This design was run with modified .lib files in place of the original ASAP7 PDK's. Gate delays, capacitances and power were changed (see the excerpt below), so these are not the results of the original ASAP7. The PDK's .lef, .gds and wire RC files are unchanged.

### src/rtl/ctrl_fsm.sv
// ctrl_fsm: hardwired fetch/decode/execute sequencer; clk/reset/run/ir in, datapath strobes + alu_op/halted/state out
module ctrl_fsm (
  input  logic        clk,
  input  logic        reset,
  input  logic        run,
  input  logic [31:0] ir,
  output logic        pc_out,
  output logic        pc_in,
  output logic        inc_pc,
  output logic        mar_in,
  output logic        mdr_in,
  output logic        mdr_out,
  output logic        read,
  output logic        write,
  output logic        ir_in,
  output logic        y_in,
  output logic        z_in,
  output logic        z_low_out,
  output logic        c_out,
  output logic        gra,
  output logic        grb,
  output logic        grc,
  output logic        r_in,
  output logic        r_out,
  output logic        ba_out,
  output logic [3:0]  alu_op,
  output logic        halted,
  output logic [3:0]  state
);
  localparam logic [4:0] OP_LD   = 5'b00000;
  localparam logic [4:0] OP_LDI  = 5'b00001;
  localparam logic [4:0] OP_ST   = 5'b00010;
  localparam logic [4:0] OP_ADD  = 5'b00011;
  localparam logic [4:0] OP_SUB  = 5'b00100;
  localparam logic [4:0] OP_AND  = 5'b00101;
  localparam logic [4:0] OP_OR   = 5'b00110;
  localparam logic [4:0] OP_HALT = 5'b11011;
  localparam logic [3:0] S_IDLE = 4'd0;
  localparam logic [3:0] S_T0   = 4'd1;
  localparam logic [3:0] S_T1   = 4'd2;
  localparam logic [3:0] S_T2   = 4'd3;
  localparam logic [3:0] S_T3   = 4'd4;
  localparam logic [3:0] S_T4   = 4'd5;
  localparam logic [3:0] S_T5   = 4'd6;
  localparam logic [3:0] S_T6   = 4'd7;
  localparam logic [3:0] S_T7   = 4'd8;
  localparam logic [3:0] S_HALT = 4'd9;
  localparam logic [3:0] ALU_AND = 4'b0000;
  localparam logic [3:0] ALU_OR  = 4'b0001;
  localparam logic [3:0] ALU_ADD = 4'b0010;
  localparam logic [3:0] ALU_SUB = 4'b0011;
  logic [3:0] state_q, state_d, next_instr;
  logic [4:0] op;
  logic       unused_ir;
  logic       is_ld, is_ldi, is_st, is_alu, is_halt, is_imm, is_mem;
  logic       t0, t1, t2, t3, t4, t5, t6, t7;
  assign op        = ir[31:27];
  assign unused_ir = ^ir[26:0];
  assign is_ld     = op == OP_LD;
  assign is_ldi    = op == OP_LDI;
  assign is_st     = op == OP_ST;
  assign is_alu    = op == OP_ADD || op == OP_SUB || op == OP_AND || op == OP_OR;
  assign is_halt   = op == OP_HALT;
  assign is_imm    = is_ld | is_ldi | is_st;
  assign is_mem    = is_ld | is_st;
  assign next_instr = run ? S_T0 : S_IDLE;
  always_comb begin
    state_d = S_IDLE;
    case (state_q)
      S_IDLE: state_d = run ? S_T0 : S_IDLE;
      S_T0:   state_d = S_T1;
      S_T1:   state_d = S_T2;
      S_T2:   state_d = S_T3;
      S_T3:   state_d = is_halt ? S_HALT : (is_imm | is_alu) ? S_T4 : next_instr;
      S_T4:   state_d = S_T5;
      S_T5:   state_d = is_mem ? S_T6 : next_instr;
      S_T6:   state_d = S_T7;
      S_T7:   state_d = next_instr;
      S_HALT: state_d = S_HALT;
      default: state_d = S_IDLE;
    endcase
  end
  always_ff @(posedge clk) begin
    if (reset) state_q <= S_IDLE;
    else state_q <= state_d;
  end
  assign t0 = state_q == S_T0;
  assign t1 = state_q == S_T1;
  assign t2 = state_q == S_T2;
  assign t3 = state_q == S_T3;
  assign t4 = state_q == S_T4;
  assign t5 = state_q == S_T5;
  assign t6 = state_q == S_T6;
  assign t7 = state_q == S_T7;
  always_comb begin
    pc_out    = t0;
    inc_pc    = t0;
    mar_in    = t0 | (t5 & is_mem);
    z_in      = t0 | (t4 & (is_imm | is_alu));
    pc_in     = t1;
    read      = t1 | (t6 & is_ld);
    mdr_in    = t1 | (t6 & is_mem);
    z_low_out = t1 | (t5 & (is_imm | is_alu));
    mdr_out   = t2 | (t7 & is_ld);
    ir_in     = t2;
    grb       = t3 & (is_imm | is_alu);
    y_in      = t3 & (is_imm | is_alu);
    ba_out    = t3 & is_imm;
    c_out     = t4 & is_imm;
    grc       = t4 & is_alu;
    r_out     = ((t3 | t4) & is_alu) | (t6 & is_st);
    gra       = (t5 & (is_ldi | is_alu)) | (t6 & is_st) | (t7 & is_ld);
    r_in      = (t5 & (is_ldi | is_alu)) | (t7 & is_ld);
    write     = t7 & is_st;
    alu_op    = (t0 | (t4 & is_imm)) ? ALU_ADD :
                !(t4 & is_alu)       ? 4'b0000 :
                op == OP_SUB         ? ALU_SUB :
                op == OP_AND         ? ALU_AND :
                op == OP_OR          ? ALU_OR  : ALU_ADD;
    halted    = state_q == S_HALT;
    state     = state_q;
  end
endmodule

### config.mk
export PLATFORM = asap7
export DESIGN_NAME = ctrl_fsm
export DESIGN_NICKNAME = d
export VERILOG_FILES = /design/src/rtl/ctrl_fsm.sv
export SDC_FILE = /design/constraint.sdc
export NUM_CORES = 1
export LEC_CHECK = 0
export BUFFER_PORTS_ARGS = -buffer_cell BUFx2_ASAP7_75t_R
export CAP_MARGIN = 5
export CORE_MARGIN = 2.5
export CORE_UTILIZATION = 41
export CORNER = TC
export CTS_CLUSTER_DIAMETER = 30
export DETAILED_ROUTE_END_ITERATION = 16
export PLACE_DENSITY = 0.85
export SYNTH_ARGS = -nofsm -noshare
export SYNTH_HDL_FRONTEND = slang
export SYNTH_SLANG_ARGS = --single-unit
export TC_NLDM_LIB_FILES = /design/modified/asap7sc7p5t_AO_RVT_TT_nldm_211120.lib /design/modified/asap7sc7p5t_INVBUF_RVT_TT_nldm_220122.lib /design/modified/asap7sc7p5t_OA_RVT_TT_nldm_211120.lib /design/modified/asap7sc7p5t_SIMPLE_RVT_TT_nldm_211120.lib /design/modified/asap7sc7p5t_SEQ_RVT_TT_nldm_220123.lib
### constraint.sdc
# times in ps, capacitances in fF
create_clock -name clk -period 640 [get_ports clk]
set_clock_uncertainty 10 [all_clocks]
set_input_delay 128 -clock clk [delete_from_list [all_inputs] [get_ports clk]]
set_output_delay 128 -clock clk [all_outputs]
set_load 2 [all_outputs]
### asap7_excerpts/config.mk
# Some lines of asap7/config.mk
# The design's config.mk overrides what is set with ?=.
export DONT_USE_CELLS          = *x1p*_ASAP7* *xp*_ASAP7*
export DONT_USE_CELLS          += SDF* ICG*
export PLACE_DENSITY ?= 0.60
export MIN_ROUTING_LAYER       ?= M2
export MIN_CLK_ROUTING_LAYER   ?= M4
export MAX_ROUTING_LAYER       ?= M7
### asap7_excerpts/tech.lef
# Some lines of asap7/lef/asap7_tech_1x_201209.lef
LAYER M2
  TYPE ROUTING ;
  DIRECTION HORIZONTAL ;
  WIDTH 0.018 ;
  PITCH 0.045 0.036 ;
END M2
LAYER M3
  TYPE ROUTING ;
  DIRECTION VERTICAL ;
  PITCH 0.036 ;
  WIDTH 0.018 ;
END M3
LAYER M4
  TYPE ROUTING ;
  DIRECTION HORIZONTAL ;
  PITCH 0.048 ;
  WIDTH 0.024 ;
END M4
LAYER M5
  TYPE ROUTING ;
  DIRECTION VERTICAL ;
  PITCH 0.048 ;
  WIDTH 0.024 ;
END M5
LAYER M6
  TYPE ROUTING ;
  DIRECTION HORIZONTAL ;
  PITCH 0.064 ;
  WIDTH 0.032 ;
END M6
LAYER M7
  TYPE ROUTING ;
  DIRECTION VERTICAL ;
  PITCH 0.064 ;
  WIDTH 0.032 ;
  TYPE ROUTING ;
  DIRECTION VERTICAL ;
END M7
# Some lines of asap7/lef/asap7sc7p5t_28_R_1x_220121a.lef
SITE asap7sc7p5t
  CLASS CORE ;
  SIZE 0.054 BY 0.270 ;
END asap7sc7p5t
### asap7_excerpts/setRC.tcl
# Some lines of asap7/setRC.tcl
# kohm/um and fF/um, for estimates until the routed wires are extracted.
set_layer_rc -layer M2 -resistance 4.62311E-02 -capacitance 1.84542E-01
set_layer_rc -layer M3 -resistance 3.63251E-02 -capacitance 1.53955E-01
set_layer_rc -layer M4 -resistance 2.03083E-02 -capacitance 1.89434E-01
set_layer_rc -layer M5 -resistance 1.93005E-02 -capacitance 1.71593E-01
set_layer_rc -layer M6 -resistance 1.18619E-02 -capacitance 1.76146E-01
set_layer_rc -layer M7 -resistance 1.25311E-02 -capacitance 1.47030E-01
set_wire_rc -signal -resistance 3.23151E-02 -capacitance 1.73323E-01
set_wire_rc -clock -resistance 5.13971E-02 -capacitance 1.44549E-01
### asap7_excerpts/modified/cells.lib
/* modified .lib: these are not the original PDK's values */
/* Excerpt of the modified library that the flow read. Cells: for some kinds of gate, the type with
   the most instances after synthesis of the first run. Some cells of the worst setup path after
   synthesis of the first run are included. Some of that path's arcs have their delay table, with
   only the index points near the path's slews and loads. Of an arc's conditions, only those that
   set its delay on the path are kept. Further tables are examples, with their first few index
   points only. All files have the units and conditions of the first. Everything else is left out.
   */
/* /design/modified/asap7sc7p5t_AO_RVT_TT_nldm_211120.lib (modified) */
library (asap7sc7p5t_AO_RVT_TT_nldm_211120) {
  delay_model : table_lookup;
  capacitive_load_unit (1,ff);
  leakage_power_unit : "1pW";
  time_unit : "1ps";
  voltage_unit : "1V";
  input_threshold_pct_fall : 50;
  input_threshold_pct_rise : 50;
  nom_voltage : 0.7;
  output_threshold_pct_fall : 50;
  output_threshold_pct_rise : 50;
  slew_lower_threshold_pct_fall : 10;
  slew_lower_threshold_pct_rise : 10;
  slew_upper_threshold_pct_fall : 90;
  slew_upper_threshold_pct_rise : 90;
  lu_table_template (delay_template_7x7_x1) {
    variable_1 : input_net_transition;
    variable_2 : total_output_net_capacitance;
  }
  power_lut_template (power_template_7x7_x1) {
    variable_1 : input_transition_time;
    variable_2 : total_output_net_capacitance;
  }
  cell (AO21x1_ASAP7_75t_R) {
    area : 0.08748;
    leakage_power () {
      value : 92.2131;
    }
    pin (Y) {
      direction : output;
      function : "(A1 * A2) + (B)";
      internal_power () {
        related_pin : "B";
        when : "(!A1 * !A2)";
        rise_power (power_template_7x7_x1) {
          index_1 ("5, 10, 20");
          index_2 ("0.72, 1.44");
          values ( \
            "0.0717611, 0.0746395", \
            "0.0688075, 0.0715233", \
            "0.0659136, 0.0682024" \
          );
        }
      }
    }
    pin (A1) {
      direction : input;
      capacitance : 0.572706;
      rise_capacitance : 0.572706;
      fall_capacitance : 0.563903;
    }
    pin (A2) {
      direction : input;
      capacitance : 0.587121;
      rise_capacitance : 0.587121;
      fall_capacitance : 0.586698;
    }
    pin (B) {
      direction : input;
      capacitance : 0.587859;
      rise_capacitance : 0.581445;
      fall_capacitance : 0.587859;
    }
  }
  cell (AO21x2_ASAP7_75t_R) {
    area : 0.10206;
    pin (Y) {
      direction : output;
      function : "(A1 * A2) + (B)";
      timing () {
        related_pin : "B";
        timing_sense : positive_unate;
        timing_type : combinational;
        when : "(!A1 * A2)";
        cell_fall (delay_template_7x7_x1) {
          index_1 ("5, 10");
          index_2 ("1.44, 2.88");
          values ( \
            "25.877, 29.4309", \
            "27.1621, 30.7146" \
          );
        }
      }
    }
    pin (A1) {
      direction : input;
      capacitance : 0.573029;
      rise_capacitance : 0.573029;
      fall_capacitance : 0.565229;
    }
    pin (A2) {
      direction : input;
      capacitance : 0.588954;
      rise_capacitance : 0.588954;
      fall_capacitance : 0.58854;
    }
    pin (B) {
      direction : input;
      capacitance : 0.589619;
      rise_capacitance : 0.582162;
      fall_capacitance : 0.589619;
    }
  }
  cell (AO33x2_ASAP7_75t_R) {
    area : 0.1458;
    pin (Y) {
      direction : output;
      function : "(A1 * A2 * A3) + (B1 * B2 * B3)";
      timing () {
        related_pin : "A2";
        timing_sense : positive_unate;
        timing_type : combinational;
        when : "(A1 * A3 * B1 * B2 * !B3)";
        cell_fall (delay_template_7x7_x1) {
          index_1 ("10, 20, 40");
          index_2 ("1.44, 2.88");
          values ( \
            "42.2423, 46.5466", \
            "44.9436, 49.2303", \
            "50.1819, 54.483" \
          );
        }
      }
    }
    pin (A1) {
      direction : input;
      capacitance : 0.507468;
      rise_capacitance : 0.502443;
      fall_capacitance : 0.507468;
    }
    pin (A2) {
      direction : input;
      capacitance : 0.441835;
      rise_capacitance : 0.441835;
      fall_capacitance : 0.43881;
    }
    pin (A3) {
      direction : input;
      capacitance : 0.47603;
      rise_capacitance : 0.47603;
      fall_capacitance : 0.472502;
    }
    pin (B1) {
      direction : input;
      capacitance : 0.541209;
      rise_capacitance : 0.540829;
      fall_capacitance : 0.541209;
    }
    pin (B2) {
      direction : input;
      capacitance : 0.481925;
      rise_capacitance : 0.481925;
      fall_capacitance : 0.474629;
    }
    pin (B3) {
      direction : input;
      capacitance : 0.503705;
      rise_capacitance : 0.503705;
      fall_capacitance : 0.495707;
    }
  }
}
/* /design/modified/asap7sc7p5t_INVBUF_RVT_TT_nldm_220122.lib (modified) */
library (asap7sc7p5t_INVBUF_RVT_TT_nldm_211120) {
  lu_table_template (delay_template_7x7_x1) {
    variable_1 : input_net_transition;
    variable_2 : total_output_net_capacitance;
  }
  cell (BUFx2_ASAP7_75t_R) {
    area : 0.0729;
    leakage_power () {
      value : 96.8625;
    }
    pin (Y) {
      direction : output;
      function : "A";
    }
    pin (A) {
      direction : input;
      capacitance : 0.566336;
      rise_capacitance : 0.566336;
      fall_capacitance : 0.566284;
    }
  }
  cell (BUFx3_ASAP7_75t_R) {
    area : 0.08748;
    pin (Y) {
      direction : output;
      function : "A";
      timing () {
        related_pin : "A";
        timing_sense : positive_unate;
        timing_type : combinational;
        cell_rise (delay_template_7x7_x1) {
          index_1 ("5, 10, 20");
          index_2 ("5.76, 11.52, 23.04");
          values ( \
            "16.2536, 22.0817, 33.4574", \
            "17.5541, 23.3889, 34.7564", \
            "19.9511, 25.7233, 37.0949" \
          );
        }
      }
    }
    pin (A) {
      direction : input;
      capacitance : 0.667365;
      rise_capacitance : 0.667365;
      fall_capacitance : 0.66734;
    }
  }
  cell (BUFx6f_ASAP7_75t_R) {
    area : 0.1458;
    pin (Y) {
      direction : output;
      function : "A";
      timing () {
        related_pin : "A";
        timing_sense : positive_unate;
        timing_type : combinational;
        cell_fall (delay_template_7x7_x1) {
          index_1 ("10, 20");
          index_2 ("2.88, 5.76");
          values ( \
            "13.0875, 14.7528", \
            "15.7327, 17.3744" \
          );
        }
      }
    }
    pin (A) {
      direction : input;
      capacitance : 1.27504;
      rise_capacitance : 1.27379;
      fall_capacitance : 1.27504;
    }
  }
  cell (INVx2_ASAP7_75t_R) {
    area : 0.05832;
    leakage_power () {
      value : 55.2517;
    }
    pin (Y) {
      direction : output;
      function : "!A";
      timing () {
        related_pin : "A";
        timing_sense : negative_unate;
        timing_type : combinational;
        cell_fall (delay_template_7x7_x1) {
          index_1 ("10, 20");
          index_2 ("2.88, 5.76");
          values ( \
            "8.95383, 13.2034", \
            "11.8094, 16.4771" \
          );
        }
      }
    }
    pin (A) {
      direction : input;
      capacitance : 1.26438;
      rise_capacitance : 1.26438;
      fall_capacitance : 1.26311;
    }
  }
}
/* /design/modified/asap7sc7p5t_OA_RVT_TT_nldm_211120.lib (modified) */
library (asap7sc7p5t_OA_RVT_TT_nldm_211120) {
  lu_table_template (delay_template_7x7_x1) {
    variable_1 : input_net_transition;
    variable_2 : total_output_net_capacitance;
  }
  cell (OA21x2_ASAP7_75t_R) {
    area : 0.10206;
    leakage_power () {
      value : 156.483;
    }
    pin (Y) {
      direction : output;
      function : "(A1 * B) + (A2 * B)";
      timing () {
        related_pin : "A1";
        timing_sense : positive_unate;
        timing_type : combinational;
        cell_rise (delay_template_7x7_x1) {
          index_1 ("5, 10");
          index_2 ("1.44, 2.88");
          values ( \
            "20.6142, 24.2184", \
            "22.1006, 25.7024" \
          );
        }
      }
    }
    pin (A1) {
      direction : input;
      capacitance : 0.576871;
      rise_capacitance : 0.569031;
      fall_capacitance : 0.576871;
    }
    pin (A2) {
      direction : input;
      capacitance : 0.608287;
      rise_capacitance : 0.607281;
      fall_capacitance : 0.608287;
    }
    pin (B) {
      direction : input;
      capacitance : 0.59556;
      rise_capacitance : 0.59556;
      fall_capacitance : 0.587715;
    }
  }
}
/* /design/modified/asap7sc7p5t_SIMPLE_RVT_TT_nldm_211120.lib (modified) */
library (asap7sc7p5t_SIMPLE_RVT_TT_nldm_211120) {
  lu_table_template (delay_template_7x7_x1) {
    variable_1 : input_net_transition;
    variable_2 : total_output_net_capacitance;
  }
  power_lut_template (power_template_7x7_x1) {
    variable_1 : input_transition_time;
    variable_2 : total_output_net_capacitance;
  }
  cell (AND2x2_ASAP7_75t_R) {
    area : 0.08748;
    leakage_power () {
      value : 83.8802;
    }
    pin (Y) {
      direction : output;
      function : "(A * B)";
      internal_power () {
        related_pin : "B";
        rise_power (power_template_7x7_x1) {
          index_1 ("5, 10, 20");
          index_2 ("1.44, 2.88, 5.76");
          values ( \
            "0.171595, 0.179364, 0.187318", \
            "0.168281, 0.175964, 0.184101", \
            "0.162311, 0.16677, 0.173866" \
          );
        }
      }
    }
    pin (A) {
      direction : input;
      capacitance : 0.512326;
      rise_capacitance : 0.512326;
      fall_capacitance : 0.498309;
    }
    pin (B) {
      direction : input;
      capacitance : 0.557901;
      rise_capacitance : 0.557586;
      fall_capacitance : 0.557901;
    }
  }
  cell (AND3x2_ASAP7_75t_R) {
    area : 0.10206;
    pin (Y) {
      direction : output;
      function : "(A * B * C)";
      timing () {
        related_pin : "A";
        timing_sense : positive_unate;
        timing_type : combinational;
        cell_fall (delay_template_7x7_x1) {
          index_1 ("10, 20");
          index_2 ("2.88, 5.76");
          values ( \
            "17.5059, 21.7432", \
            "20.4058, 24.6144" \
          );
        }
      }
    }
    pin (A) {
      direction : input;
      capacitance : 0.625885;
      rise_capacitance : 0.624516;
      fall_capacitance : 0.625885;
    }
    pin (B) {
      direction : input;
      capacitance : 0.583853;
      rise_capacitance : 0.583853;
      fall_capacitance : 0.571731;
    }
    pin (C) {
      direction : input;
      capacitance : 0.619161;
      rise_capacitance : 0.619161;
      fall_capacitance : 0.606178;
    }
  }
  cell (NAND3x1_ASAP7_75t_R) {
    area : 0.16038;
    leakage_power () {
      value : 51.4738;
    }
    pin (Y) {
      direction : output;
      function : "(!A) + (!B) + (!C)";
      timing () {
        related_pin : "A";
        timing_sense : negative_unate;
        timing_type : combinational;
        cell_rise (delay_template_7x7_x1) {
          index_1 ("5, 10");
          index_2 ("0.72, 1.44");
          values ( \
            "7.48414, 9.94224", \
            "8.74589, 11.2181" \
          );
        }
      }
    }
    pin (A) {
      direction : input;
      capacitance : 1.72046;
      rise_capacitance : 1.71901;
      fall_capacitance : 1.72046;
    }
    pin (B) {
      direction : input;
      capacitance : 1.67624;
      rise_capacitance : 1.67624;
      fall_capacitance : 1.60554;
    }
    pin (C) {
      direction : input;
      capacitance : 1.60664;
      rise_capacitance : 1.60664;
      fall_capacitance : 1.52926;
    }
  }
  cell (NOR2x1_ASAP7_75t_R) {
    area : 0.08748;
    leakage_power () {
      value : 47.5964;
    }
    pin (Y) {
      direction : output;
      function : "(!A * !B)";
      timing () {
        related_pin : "A";
        timing_sense : negative_unate;
        timing_type : combinational;
        cell_rise (delay_template_7x7_x1) {
          index_1 ("5, 10");
          index_2 ("0.72, 1.44");
          values ( \
            "10.9205, 14.2217", \
            "12.6897, 16.017" \
          );
        }
      }
    }
    pin (A) {
      direction : input;
      capacitance : 1.0314;
      rise_capacitance : 0.992655;
      fall_capacitance : 1.0314;
    }
    pin (B) {
      direction : input;
      capacitance : 1.0477;
      rise_capacitance : 1.0477;
      fall_capacitance : 1.04515;
    }
  }
  cell (OR4x2_ASAP7_75t_R) {
    area : 0.11664;
    leakage_power () {
      value : 93.6421;
    }
    pin (Y) {
      direction : output;
      function : "(A) + (B) + (C) + (D)";
      timing () {
        related_pin : "A";
        timing_sense : positive_unate;
        timing_type : combinational;
        cell_rise (delay_template_7x7_x1) {
          index_1 ("5, 10");
          index_2 ("1.44, 2.88");
          values ( \
            "13.1583, 15.9304", \
            "14.6566, 17.3776" \
          );
        }
      }
    }
    pin (A) {
      direction : input;
      capacitance : 0.629907;
      rise_capacitance : 0.629907;
      fall_capacitance : 0.628831;
    }
    pin (B) {
      direction : input;
      capacitance : 0.584672;
      rise_capacitance : 0.572249;
      fall_capacitance : 0.584672;
    }
    pin (C) {
      direction : input;
      capacitance : 0.581223;
      rise_capacitance : 0.569162;
      fall_capacitance : 0.581223;
    }
    pin (D) {
      direction : input;
      capacitance : 0.599682;
      rise_capacitance : 0.586641;
      fall_capacitance : 0.599682;
    }
  }
  cell (TIELOx1_ASAP7_75t_R) {
    area : 0.04374;
    leakage_power () {
      value : 1.35758;
    }
    pin (L) {
      direction : output;
      function : "0";
    }
  }
  cell (XNOR2x2_ASAP7_75t_R) {
    area : 0.16038;
    leakage_power () {
      value : 156.114;
    }
    pin (Y) {
      direction : output;
      function : "(A * B) + (!A * !B)";
      timing () {
        related_pin : "A";
        timing_sense : positive_unate;
        timing_type : combinational;
        when : "B";
        cell_rise (delay_template_7x7_x1) {
          index_1 ("5, 10");
          index_2 ("1.44, 2.88");
          values ( \
            "16.0878, 18.8028", \
            "16.936, 19.6507" \
          );
        }
      }
    }
    pin (A) {
      direction : input;
      capacitance : 1.13801;
      rise_capacitance : 1.13302;
      fall_capacitance : 1.13801;
    }
    pin (B) {
      direction : input;
      capacitance : 1.10021;
      rise_capacitance : 1.10021;
      fall_capacitance : 0.977851;
    }
  }
}
/* /design/modified/asap7sc7p5t_SEQ_RVT_TT_nldm_220123.lib (modified) */
library (asap7sc7p5t_SEQ_RVT_TT_nldm_220123) {
  lu_table_template (delay_template_7x7) {
    variable_1 : input_net_transition;
    variable_2 : total_output_net_capacitance;
  }
  power_lut_template (passive_power_template_7x1) {
    variable_1 : input_transition_time;
  }
  cell (DFFHQNx1_ASAP7_75t_R) {
    area : 0.2916;
    leakage_power () {
      value : 98.7869;
    }
    pin (QN) {
      direction : output;
      function : "IQN";
      timing () {
        related_pin : "CLK";
        timing_sense : non_unate;
        timing_type : rising_edge;
        cell_rise (delay_template_7x7) {
          index_1 ("5, 10");
          index_2 ("0.72, 1.44, 2.88");
          values ( \
            "36.5708, 40.3716, 46.562", \
            "37.9168, 41.722, 47.9137" \
          );
        }
      }
    }
    pin (CLK) {
      direction : input;
      capacitance : 0.574431;
      rise_capacitance : 0.574105;
      fall_capacitance : 0.574431;
      internal_power () {
        when : "(!D * !QN)";
        fall_power (passive_power_template_7x1) {
          index_1 ("5, 10");
          values ( \
            "0.395948, 0.393579" \
          );
        }
      }
    }
    pin (D) {
      direction : input;
      capacitance : 0.676175;
      rise_capacitance : 0.676175;
      fall_capacitance : 0.672404;
    }
    ff (IQN,IQNN) {
      clocked_on : "CLK";
      next_state : "!D";
    }
  }
}
(results with the modified .lib)
== Word-level counts from Yosys, hierarchy flattened ==
Index checks and enable logic that the tools add are counted.

* Logic and storage cells: 64
* Output and inout bits: 28
* Bits in registers: 4
* Input bits: 35

* Mux-type cells: 10
* Bitwise logic cells: 31
* Reductions and logical operators: 6
* Equality and inequality tests: 16

{| class="wikitable"
|+ Operators by type and width
! operator !! number
|-
| 4-bit case mux with 9 select lines || 1
|-
| 1-bit bitwise OR || 17
|-
| 4-bit by 3-bit == test with 1-bit output, second input constant || 4
|-
| 5-bit by 3-bit == test with 1-bit output, second input constant || 3
|-
| 1-bit AND || 14
|-
| 5-bit by 2-bit == test with 1-bit output, second input constant || 2
|-
| 2-bit 2-to-1 mux || 5
|-
| 4-bit by 2-bit == test with 1-bit output, second input constant || 2
|-
| 4-bit == test, second input constant || 2
|-
| 3-bit 2-to-1 mux || 2
|-
| 5-bit by 1-bit == test with 1-bit output, second input constant || 1
|-
| 5-bit == test, second input constant || 1
|-
| 5-bit zero test || 1
|-
| 4-bit by 1-bit == test with 1-bit output, second input constant || 1
|-
| 4-bit zero test || 1
|-
| 4-bit 2-to-1 mux || 1
|-
| 1-bit logical OR || 3
|-
| 2-bit OR reduction || 1
|-
| 1-bit 2-to-1 mux || 1
|}

== Logic depth before layout (Yosys ltp) ==
Gate-level depths: netlist of the first run.

* Word-level depth: 8
* Mapped depth: 6
* Depth with buffers taken out: 4

== Worst setup path before layout of the first run ==
No wires, ideal clock.

* Path kind: in2out
* Start point: in ir[29]
* End point: out gra
* Arrival: 257.9 ps
* Slack: 244.1 ps
* Required time: 502.0 ps
* Path buffers: 2
* Stages: 6
* Cells stage by stage: BUFx3 > INVx2 > AND3x2 > AO33x2 > BUFx6f > AO21x2

* Cells in the longest elaborated chain, start to end: 8
* Elaborated cells on any way between the ends: 16
* Those cells by class: eq/ne (6); bitwise (6); reduce/logical (4)

{| class="wikitable"
|+ Ends and longest elaborated chain
! item !! line !! source
|-
| start: declaration || 6 || <nowiki>input logic [31:0] ir,</nowiki>
|-
| 5-bit by 2-bit == test with 1-bit output / 5-bit by 3-bit == test with 1-bit output (equally long branches) || 62 || <nowiki>assign is_alu = op == OP_ADD || op == OP_SUB || op == OP_AND || op == OP_OR;</nowiki>
|-
| 1-bit logical OR (3 in a row) || 62 ||
|-
| 1-bit bitwise OR || 112 || <nowiki>gra = (t5 & (is_ldi | is_alu)) | (t6 & is_st) | (t7 & is_ld);</nowiki>
|-
| 1-bit AND || 112 ||
|-
| 1-bit bitwise OR || 112 ||
|-
| 1-bit bitwise OR * || 112 ||
|-
| end: declaration || 20 || <nowiki>output logic gra,</nowiki>
|}

Every way passes the cells marked *; elsewhere a longest branch is shown, timed or not.

== Final worst setup path of the first run ==
* Start point: in ir[30]
* End point: out gra

Same word-level chain as after synthesis.

== Cells and area after synthesis of the first run, for the excerpt's cell types ==
{| class="wikitable"
|+ Instances and area
! library cell !! number !! area (um^2)
|-
| AO21x1 || 11 || 0.962
|-
| BUFx2 || 8 || 0.583
|-
| AND2x2 || 7 || 0.612
|-
| OA21x2 || 6 || 0.612
|-
| DFFHQNx1 || 4 || 1.166
|-
| INVx2 || 4 || 0.233
|-
| BUFx6f || 3 || 0.437
|-
| BUFx3 || 3 || 0.262
|-
| AND3x2 || 2 || 0.204
|-
| NOR2x1 || 2 || 0.175
|-
| NAND3x1 || 1 || 0.160
|-
| XNOR2x2 || 1 || 0.160
|-
| AO33x2 || 1 || 0.146
|-
| OR4x2 || 1 || 0.117
|-
| AO21x2 || 1 || 0.102
|-
| TIELOx1 || 1 || 0.044
|-
| types not in the excerpt (11) || 27 || 2.624
|-
| all cells || 83 || 8.602
|}

== Slew, load and delay along the worst setup path after synthesis of the first run ==
No wires, ideal clock.

* Path kind: in2out
* Arrival at the input port: 128.0 ps

{| class="wikitable"
|+ Arc by arc
! library cell !! pins !! edges !! input slew (ps) !! fanout !! load capacitance (fF) !! cell delay (ps)
|-
| BUFx3 || A->Y || rise->rise || 0.0 || 6 || 5.90 || 15.1
|-
| INVx2 || A->Y || rise->fall || 15.8 || 6 || 3.48 || 11.5
|-
| AND3x2 || A->Y || fall->fall || 13.5 || 6 || 3.25 || 19.1
|-
| AO33x2 || A2->Y || fall->fall || 12.5 || 1 || 1.28 || 42.4
|-
| BUFx6f || A->Y || fall->fall || 15.3 || 2 || 2.59 || 14.3
|-
| AO21x2 || B->Y || fall->fall || 5.7 || 1 || 2.00 || 27.4
|}

* Arrival: 257.9 ps
* Required time: 502.0 ps
* Slack: 244.1 ps

(results with the modified .lib)
==> results of run 1 <==
-- per-stage QoR --
stage	worst slack, ps	total power [µW]
after floorplan	244	15.1
final	224	24.8
after global placement	226	17.3
after detailed placement	224	17.4
after CTS	224	25.0
after global routing	219	25.8
-- layout by cell type, fill, tap and decap left out, drive strengths merged --
master  synthesis  routed
BUF            14      36
AO21           12      12
AND4           10      10
AND3            8       8
INV             8       8
AND2            7       7
OA21            6       6
DFFHQN          4       4
NOR2            3       3
TIELO           1       2
NAND2           1       1
XNOR2           1       1
NAND3           1       1
OR2             1       1
OR4             1       1
AO33            1       1
AO221           1       1
OA211           1       1
AO22            1       1
AOI21           1       1
-- metal layers --
| layer | part of all wire | track usage | vias to the layer above | wire length, µm |
|---|---|---|---|---|
| M1 | - | - | 331 | - |
| M3 | 0.41 | 0.0625 | 67 | 106 |
| M6 | 0 | 0 | 0 | 0 |
| M4 | 0.17 | 0.0338 | 22 | 44 |
| M5 | 0.10 | 0.0191 | 0 | 27 |
| M7 | 0 | 0 | - | 0 |
| M2 | 0.31 | 0.0611 | 408 | 80 |
-- worst max-delay path, cell delays in order --
cell and delay [ps]:
BUFx2_ASAP7_75t_R 15, NOR2x2_ASAP7_75t_R 22, AND3x2_ASAP7_75t_R 26, AO33x2_ASAP7_75t_R 43, AO21x2_ASAP7_75t_R 27, BUFx2_ASAP7_75t_R 16
-- worst max path at each step --
stage / to / slack [ps]
detailed placement: gra / 224
floorplan: gra / 244
finish: gra / 224
global route: gra / 219
CTS: gra / 224
global placement: gra / 226
-- where the power goes --
| part | switching [µW] | internal [µW] |
|---|---|---|
| Combinational | 6.01 | 4.58 |
| Sequential | 1.09 | 5.55 |
| Clock | 3.29 | 4.23 |
| Total | 10.4 | 14.4 |
-- cells by family after synthesis --
kind of cell | after synthesis
other cells | 1
buf+inv | 22
xor+xnor | 1
compound gates | 23
flops | 4
simple gates | 32
-- layout make-up --
| class | count | area [µm²] |
|---|---|---|
| clock buffer | 3 | 0.219 |
| fill | 129 | 8.68 |
| inverter | 8 | 0.408 |
| multi-input combinational | 56 | 5.70 |
| sequential | 4 | 1.17 |
| tap | 32 | 0.933 |
| tie | 2 | 0.0875 |
| timing repair buffer | 33 | 2.41 |
==> impl_metrics.py, run 1 <==
metrics = {
    "drt": {
        "routed_via_density": 6.00,
        "firstDrtPassIters": 2,
        "remaining_drc_errors": 0,
        "drt_wl_total_um": 259,
        "routed-via-count": 828,
        "final_antenna_net_count": 0,
        "detail_route.wl_per_cell_um": 1.88,
        "initialDrtViolationCount": 19,
    },
    "worst_setup_path": {
        "timing.rr.end": "state[2]$_SDFF_PP0_",
        "reg2reg_setup_slack_ps": 443,
        "crit_end_category": "primary output",
        "crit_path_max_fanout": 9,
        "path_class": "input port to primary output",
        "crit_start": "ir[30]",
        "crit-reg2reg-launch": "state[1]$_SDFF_PP0_",
        "cp.required_ps": 502,
        "timing.reg2reg.worst_path_depth": 4,
        "worst_setup_path_start_kind": "input port",
        "critPathArrivalTime_ps": 278,
    },
    "power": {
        "power.static_leakage_uw": 0.00729,
        "power_density_nw_per_um2": 2270,
        "vdd.ir_drop.worst_mv": 0.740,
    },
    "placed_design": {
        "placed_cells_incl_taps": 135,
        "io_buffer_count": 33,
        "finalWeightedCongestion": 0.486,
        "dp_hpwl_um": 223,
        "postPlaceCellArea_um2": 10.7,
    },
    "floorplan": {
        "die_w_um": 9.58,
        "fp.dieArea_um2": 91.8,
        "ioPinCount": 63,
        "rows": 16,
        "core_area_um2": 19.6,
        "floorplan.initialDensity": 0.439,
        "vertical_extent_of_the_die_um": 9.58,
    },
    "layout": {
        "largest_register_ff_count": 4,
        "final_util": 0.557,
        "layoutNonFillerInstCount": 138,
        "share_of_cells_above_drive_strength_1": 0.632,
        "synthToLayoutAreaGrowth_pct": 27.0,
        "insertedDiodeCount": 0,
        "fin_nets": 143,
        "final_area_um2": 10.9,
    },
    "clock_tree": {
        "cts.repair.resized": 0,
        "postCtsSetupRepairBufs": 0,
        "worstSkewPairLatency_ps": 25,
        "htree_levels": 1,
        "tritoncts": "built",
        "cts_hold_buffers": 0,
        "clock-root-buffer": "BUFx2_ASAP7_75t_R",
        "cts-buffers-inserted": 3,
        "clk_pin_slew_worst_paths_ps": 8,
        "cts_buffer_depth": 2,
        "clock-sinks": 4,
    },
    "min_path": {
        "timing.hold.worst_endpoint": "state[3]$_SDFF_PP0_",
        "worst_hold_startpoint": "state[2]$_SDFF_PP0_",
        "holdCritPathClass": "register to register",
        "min_path_cells": 2,
    },
    "yosys": {
        "largest_family_of_logic_cells_by_synthesized_area": "simple AND/OR/NAND/NOR gates",
        "yosysUniqueCellTypes": 27,
        "synthDominantAreaCellType": "DFFHQNx1_ASAP7_75t_R",
        "yosys.area.top_type_share": 0.136,
        "netlist_instances": 83,
        "seq_area_frac_synth": 0.136,
        "synth_adder_area_share": 0,
        "ys.warnings.count": 1,
        "syn_area_um2": 8.60,
        "post_synth_and_or_nand_nor_area_fraction": 0.373,
        "flops_latches_synth": 4,
        "synth-async-reset-ratio": 0,
        "synth.area.top_cells": "DFFHQNx1_ASAP7_75t_R (14%), AO21x1_ASAP7_75t_R (11%), AND2x2_ASAP7_75t_R (7.1%), OA21x2_ASAP7_75t_R (7.1%), BUFx2_ASAP7_75t_R (6.8%)",
        "synth_top_flop_cell": "DFFHQNx1_ASAP7_75t_R",
        "synthMostInstantiatedCell": "AO21x1_ASAP7_75t_R",
        "synth-compound-area-share": 0.271,
        "avgSynthCellArea_um2": 0.104,
        "synth_top_cells_by_count": "AO21x1_ASAP7_75t_R (11), BUFx2_ASAP7_75t_R (8), AND2x2_ASAP7_75t_R (7)",
        "synth-xor-area-share": 0.0186,
    },
    "global_route": {
        "grt.total_usage": 0.0354,
        "vias_in_the_first_global_route": 822,
        "total_grt_overflow": 0,
        "grt_start_max_net_pins": 12,
        "grt_first_pass_wirelength_um": 414,
    },
    "timing": {
        "final.min_clock_period_ps": 416,
        "slew_headroom": 0.774,
        "period_share": 0.650,
        "hold-worst-slack_ps": 78.0,
        "rsz0062_at_grt": "false",
        "timing.setup.tns_ps": 0,
        "worst-slew-pin-transition_ps": 72.2,
        "hold_viol": 0,
        "max_clock_freq_mhz": 2400,
        "number_of_setup_violations_in_the_final_report": 0,
        "timing_max_transition_violations_final": 0,
    },
    "run": {
        "drv_cap": 0,
    },
    "outcome": {
        "status": "finished, final reports clean",
    },
}
Note: power is estimated with default switching activity, not from simulation.
==> run 2, diff against run 1 <==
Settings changed: CORE_UTILIZATION 41 to 38, PLACE_DENSITY 0.85 to 0.8.
Clock period 640 ps to 430 ps, I/O delays scaled along.
(results with the modified .lib)
==> impl_metrics.py, run 2 (synthesized netlist as in run 1, its figures left out) <==
metrics = {
    "timing": {
        "slew_headroom": 0.773,
        "max_clock_freq_mhz": 3020,
        "worst-slew-pin-transition_ps": 72.5,
        "number_of_setup_violations_in_the_final_report": 0,
        "hold_viol": 0,
        "timing.setup.tns_ps": 0,
        "final.min_clock_period_ps": 331,
        "timing_max_transition_violations_final": 0,
        "rsz0062_at_grt": "false",
        "period_share": 0.770,
    },
    "drt": {
        "initialDrtViolationCount": 7,
        "routed-via-count": 805,
        "final_antenna_net_count": 0,
        "route.layer.m2.wl_um": 67,
        "detail_route.wl_per_cell_um": 1.88,
        "remaining_drc_errors": 0,
        "routed_via_density": 5.83,
        "routed-wl-m3_um": 126,
        "drt_wl_total_um": 259,
        "firstDrtPassIters": 2,
        "highest_layer": "M5",
        "wl_m4_um": 38,
    },
    "global_route": {
        "vias_in_the_first_global_route": 820,
        "total_grt_overflow": 0,
        "grt_start_max_net_pins": 12,
        "grt.total_usage": 0.0327,
        "grt_first_pass_wirelength_um": 399,
    },
    "power": {
        "power.switching_fraction": 0.419,
        "comb_power_share": 0.428,
        "seqPwrFrac": 0.269,
        "clkPwrFrac": 0.303,
        "vdd.ir_drop.worst_mv": 1.41,
        "power_switching_uw": 15.4,
        "power.internal_uw": 21.4,
        "power_density_nw_per_um2": 3370,
        "power.static_leakage_uw": 0.00729,
    },
    "floorplan": {
        "rows": 16,
        "core_area_um2": 20.3,
        "fp.dieArea_um2": 95.2,
        "vertical_extent_of_the_die_um": 9.76,
        "floorplan.initialDensity": 0.424,
        "die_w_um": 9.76,
        "ioPinCount": 63,
    },
    "worst_setup_path": {
        "timing.critical_path.cells": "BUFx2, NOR2x2, AND2x2, AO33x2, AO21x2, BUFx2",
        "crit_path_max_fanout": 9,
        "cp.required_ps": 334,
        "critPathArrivalTime_ps": 235,
        "timing.critical_path.slowest_stage_cell": "AO33x2_ASAP7_75t_R",
        "critPathTopFamily": "compound AO/OA/AOI/OAI gates",
        "cp_common_cell": "BUFx2_ASAP7_75t_R",
        "slowest_delay_ps": 43,
        "worst_setup_path_start_kind": "input port",
        "path_class": "input port to primary output",
        "crit_end_category": "primary output",
        "path_buf_inv": 2,
    },
    "clock_tree": {
        "worstSkewPairLatency_ps": 25,
        "cts.repair.resized": 0,
        "cts_buffer_depth": 2,
        "tritoncts": "built",
        "clock-sinks": 4,
        "clock-root-buffer": "BUFx2_ASAP7_75t_R",
        "htree_levels": 1,
        "postCtsSetupRepairBufs": 0,
        "cts-buffers-inserted": 3,
        "clk_pin_slew_worst_paths_ps": 8,
        "cts_hold_buffers": 0,
    },
    "layout": {
        "synthToLayoutAreaGrowth_pct": 27.0,
        "final_common_cell": "BUFx2_ASAP7_75t_R",
        "final_area_um2": 10.9,
        "final_cell_mix": "BUFx2_ASAP7_75t_R (36), AO21x1_ASAP7_75t_R (11), AND2x2_ASAP7_75t_R (7), AND3x1_ASAP7_75t_R (6), OA21x2_ASAP7_75t_R (6)",
        "insertedDiodeCount": 0,
        "share_of_cells_above_drive_strength_1": 0.632,
        "largest_register_ff_count": 4,
        "fin_nets": 143,
    },
    "run": {
        "drv_cap": 0,
    },
    "placed_design": {
        "io_buffer_count": 33,
        "postPlaceCellArea_um2": 10.7,
        "dp_hpwl_um": 223,
        "finalWeightedCongestion": 0.486,
    },
    "outcome": {
        "status": "finished, final reports clean",
    },
    "min_path": {
        "holdCritPathClass": "input port to register",
    },
}
run 2: cell counts in the layout (fill, tap and decap cells not counted):
No cell type changed its count.
run 2: per-layer routing:
metal	global-route usage	vias up
M3	0.0680	55
M2	0.0434	395
M6	0	0
M7	0	-
M5	0.0248	0
M4	0.0246	24
M1	-	331
run 2: power by group through the flow:
| stage | Combinational, µW | Clock (µW) | Sequential, µW |
|---|---|---|---|
| finish | 15.7 | 11.1 | 9.89 |
| global route | 16.8 | 11.8 | 9.97 |
| CTS | 16.0 | 11.2 | 9.86 |
| detailed placement | 16.0 | 0 | 9.99 |
| global placement | 15.9 | 0 | 9.96 |
| floorplan | 13.9 | 0 | 8.57 |
run 2: worst register-to-register path: stages, from the launching register on:
cell,delay [ps]
DFFHQNx1_ASAP7_75t_R,64
INVx1_ASAP7_75t_R,26
AND4x2_ASAP7_75t_R,36
AO221x1_ASAP7_75t_R,28
OA21x2_ASAP7_75t_R,21
run 2: path summary, 6_finish.rpt:
| kind | slack [ps] | start | to | cells past startpoint |
|---|---|---|---|---|
| worst max-delay path | 99 | ir[30] | gra | 6 |
| worst min-delay path | 76 | reset | state[3]$_SDFF_PP0_ | 3 |
| worst max register to register | 233 | state[1]$_SDFF_PP0_ | state[2]$_SDFF_PP0_ | 4 |
| worst min register to register | 78 | state[2]$_SDFF_PP0_ | state[3]$_SDFF_PP0_ | 2 |
run 2: through the flow:
step                      hold WS (ps)  std cells  power [µW]   util  worst slack (ps)
after global routing              77.5        138        38.5  0.538              94.8
after CTS                         75.9        138        37.1  0.538              98.1
after global placement            79.0        135        25.8  0.527              99.3
after detailed placement          77.8        135        26.0  0.527              98.5
final                             76.4        138        36.8  0.538              98.7
after floorplan                   65.8         84        22.5      -               118
run 2: layout make-up:
type                       instances  area (µm²)
timing repair buffer              33        2.41
fill                             135        9.37
clock buffer                       3       0.219
multi-input combinational         56        5.70
inverter                           8       0.408
tie                                2      0.0875
tap                               32       0.933
sequential                         4        1.17
==> run 3, diff against run 2 <==
Settings changed: ABC_AREA from default to 1, PLACE_DENSITY 0.8 to 0.78.
Clock period 430 ps to 300 ps, I/O delays scaled along.
(results with the modified .lib)
==> impl_metrics.py, run 3 <==
metrics = {
    "outcome": {
        "status": "finished, final reports clean",
    },
    "worst_setup_path": {
        "crit_path_max_fanout": 7,
        "crit-reg2reg-launch": "state[1]$_SDFF_PP0_",
        "reg2reg_setup_slack_ps": 104,
        "timing.reg2reg.worst_path_depth": 6,
        "crit_end_category": "primary output",
        "path_class": "register to primary output",
        "critPathArrivalTime_ps": 213,
        "timing.rr.end": "state[0]$_SDFF_PP0_",
        "cp.required_ps": 230,
        "worst_setup_path_start_kind": "register",
    },
    "clock_tree": {
        "htree_levels": 1,
        "cts_buffer_depth": 2,
        "worstSkewPairLatency_ps": 25,
        "postCtsSetupRepairBufs": 0,
        "tritoncts": "built",
        "clock-root-buffer": "BUFx2_ASAP7_75t_R",
        "clock-sinks": 4,
        "cts.repair.resized": 0,
        "clk_pin_slew_worst_paths_ps": 7,
        "cts-buffers-inserted": 3,
        "cts_hold_buffers": 0,
    },
    "global_route": {
        "vias_in_the_first_global_route": 910,
        "grt_start_max_net_pins": 8,
        "total_grt_overflow": 0,
        "grt_first_pass_wirelength_um": 429,
        "grt.total_usage": 0.0334,
    },
    "floorplan": {
        "core_area_um2": 25.2,
        "rows": 18,
        "die_w_um": 10.3,
        "vertical_extent_of_the_die_um": 10.3,
        "fp.dieArea_um2": 105,
        "floorplan.initialDensity": 0.416,
        "ioPinCount": 63,
    },
    "min_path": {
        "worst_hold_startpoint": "state[0]$_SDFF_PP0_",
        "min_path_cells": 3,
        "holdCritPathClass": "register to register",
        "timing.hold.worst_endpoint": "state[3]$_SDFF_PP0_",
    },
    "yosys": {
        "yosysUniqueCellTypes": 29,
        "seq_area_frac_synth": 0.111,
        "syn_area_um2": 10.5,
        "synth-compound-area-share": 0.189,
        "ys.warnings.count": 1,
        "synth_top_cells_by_count": "NAND2x1_ASAP7_75t_R (14), INVx1_ASAP7_75t_R (10), OAI21x1_ASAP7_75t_R (8)",
        "avgSynthCellArea_um2": 0.104,
        "synth.area.top_cells": "NAND2x1_ASAP7_75t_R (12%), DFFHQNx1_ASAP7_75t_R (11%), OAI21x1_ASAP7_75t_R (8.9%), AOI21x1_ASAP7_75t_R (5.6%), AND2x2_ASAP7_75t_R (5.0%)",
        "synth_adder_area_share": 0,
        "synth-async-reset-ratio": 0,
        "largest_family_of_logic_cells_by_synthesized_area": "simple AND/OR/NAND/NOR gates",
        "synthMostInstantiatedCell": "NAND2x1_ASAP7_75t_R",
        "post_synth_and_or_nand_nor_area_fraction": 0.516,
        "yosys.area.top_type_share": 0.117,
        "synth-xor-area-share": 0,
        "flops_latches_synth": 4,
        "synth_top_flop_cell": "DFFHQNx1_ASAP7_75t_R",
        "synthDominantAreaCellType": "NAND2x1_ASAP7_75t_R",
        "netlist_instances": 101,
    },
    "layout": {
        "insertedDiodeCount": 0,
        "synthToLayoutAreaGrowth_pct": 30.2,
        "filler_cell_count": 144,
        "multiInputGateArea_um2": 7.39,
        "final_cell_mix": "BUFx2_ASAP7_75t_R (36), NAND2x1_ASAP7_75t_R (14), INVx1_ASAP7_75t_R (10), OAI21x1_ASAP7_75t_R (8), INVx2_ASAP7_75t_R (7)",
        "final_common_cell": "BUFx2_ASAP7_75t_R",
        "share_of_cells_above_drive_strength_1": 0.519,
        "ff_latch_area_um2": 1.17,
        "largest_register_ff_count": 4,
        "fin_nets": 170,
    },
    "power": {
        "power.static_leakage_uw": 0.00864,
        "vdd.ir_drop.worst_mv": 2.04,
        "finalPower_uw": 74.5,
        "power_density_nw_per_um2": 5460,
    },
    "drt": {
        "detail_route.wl_per_cell_um": 1.65,
        "routed-via-count": 905,
        "highest_layer": "M5",
        "initialDrtViolationCount": 6,
        "wl_m4_um": 40,
        "firstDrtPassIters": 3,
        "routed_via_density": 5.36,
        "final_antenna_net_count": 0,
        "route.layer.m2.wl_um": 86,
        "remaining_drc_errors": 0,
        "routed-wl-m3_um": 125,
        "drt_wl_total_um": 279,
    },
    "timing": {
        "final.min_clock_period_ps": 283,
        "hold-worst-slack_ps": 61.2,
        "max_clock_freq_mhz": 3530,
        "worst-slew-pin-transition_ps": 76.5,
        "timing.setup.tns_ps": 0,
        "period_share": 0.944,
        "number_of_setup_violations_in_the_final_report": 0,
        "timing.final.ws_setup_ps": 16.8,
        "slew_headroom": 0.761,
        "hold_viol": 0,
        "timing_max_transition_violations_final": 0,
        "rsz0062_at_grt": "false",
    },
    "placed_design": {
        "dp_hpwl_um": 258,
        "preCtsSetupSlack_ps": 18.5,
        "io_buffer_count": 33,
        "finalWeightedCongestion": 0.454,
    },
    "run": {
        "drv_cap": 0,
    },
}
[run 3: stage by stage]
stage / cell area, µm² / cells / util
after floorplan: 10.5 / 102 / -
after global placement: 13.4 / 166 / 0.533
after detailed placement: 13.4 / 166 / 0.533
after CTS: 13.6 / 169 / 0.542
after global routing: 13.6 / 169 / 0.542
final: 13.6 / 169 / 0.542
[run 3: where the power goes]
group	switching [µW]	internal, µW	leakage (µW)
Clock	6.58	9.00	0.000145
Sequential	2.66	12.5	0.000382
Combinational	27.3	16.4	0.00812
[run 3: per-layer routing]
layer,track usage,vias to the layer above
M7,0,-
M6,0,0
M5,0.0227,0
M4,0.0220,22
M3,0.0651,60
M2,0.0549,447
M1,-,376
[run 3: worst max-delay path by stage]
stage | from | end | slack, ps | cells past startpoint
floorplan | ir[29] | y_in | 42 | 6
global placement | ir[27] | gra | 20 | 7
detailed placement | ir[29] | gra | 19 | 7
CTS | state[1]$_SDFF_PP0_ | r_out | 18 | 6
global route | state[1]$_SDFF_PP0_ | alu_op[1] | 10 | 7
finish | state[1]$_SDFF_PP0_ | alu_op[1] | 17 | 7
[run 3: cells by family (layout without fill, tap and decap cells)]
| group | count (synthesis) | after routing |
|---|---|---|
| and+or+nand+nor | 51 | 51 |
| AOI/OAI and AO/OA | 18 | 18 |
| DFF | 4 | 4 |
| other | 1 | 2 |
| buffers and inverters | 27 | 58 |
[run 3: layout make-up]
class / instances / area share
Multi-Input combinational cell: 69 / 0.542
Tie cell: 2 / 0.00641
Sequential cell: 4 / 0.0855
Clock buffer: 3 / 0.0160
Tap cell: 36 / 0.0769
Timing Repair Buffer: 35 / 0.189
Inverter: 20 / 0.0844
[run 3: critical path, cell delays in order (launching register included)]
cell	delay, ps
DFFHQNx1_ASAP7_75t_R	67
AND2x4_ASAP7_75t_R	31
NAND2x1_ASAP7_75t_R	17
INVx2_ASAP7_75t_R	14
AND2x4_ASAP7_75t_R	19
NOR2x2_ASAP7_75t_R	10
OAI21x1_ASAP7_75t_R	11
BUFx2_ASAP7_75t_R	17
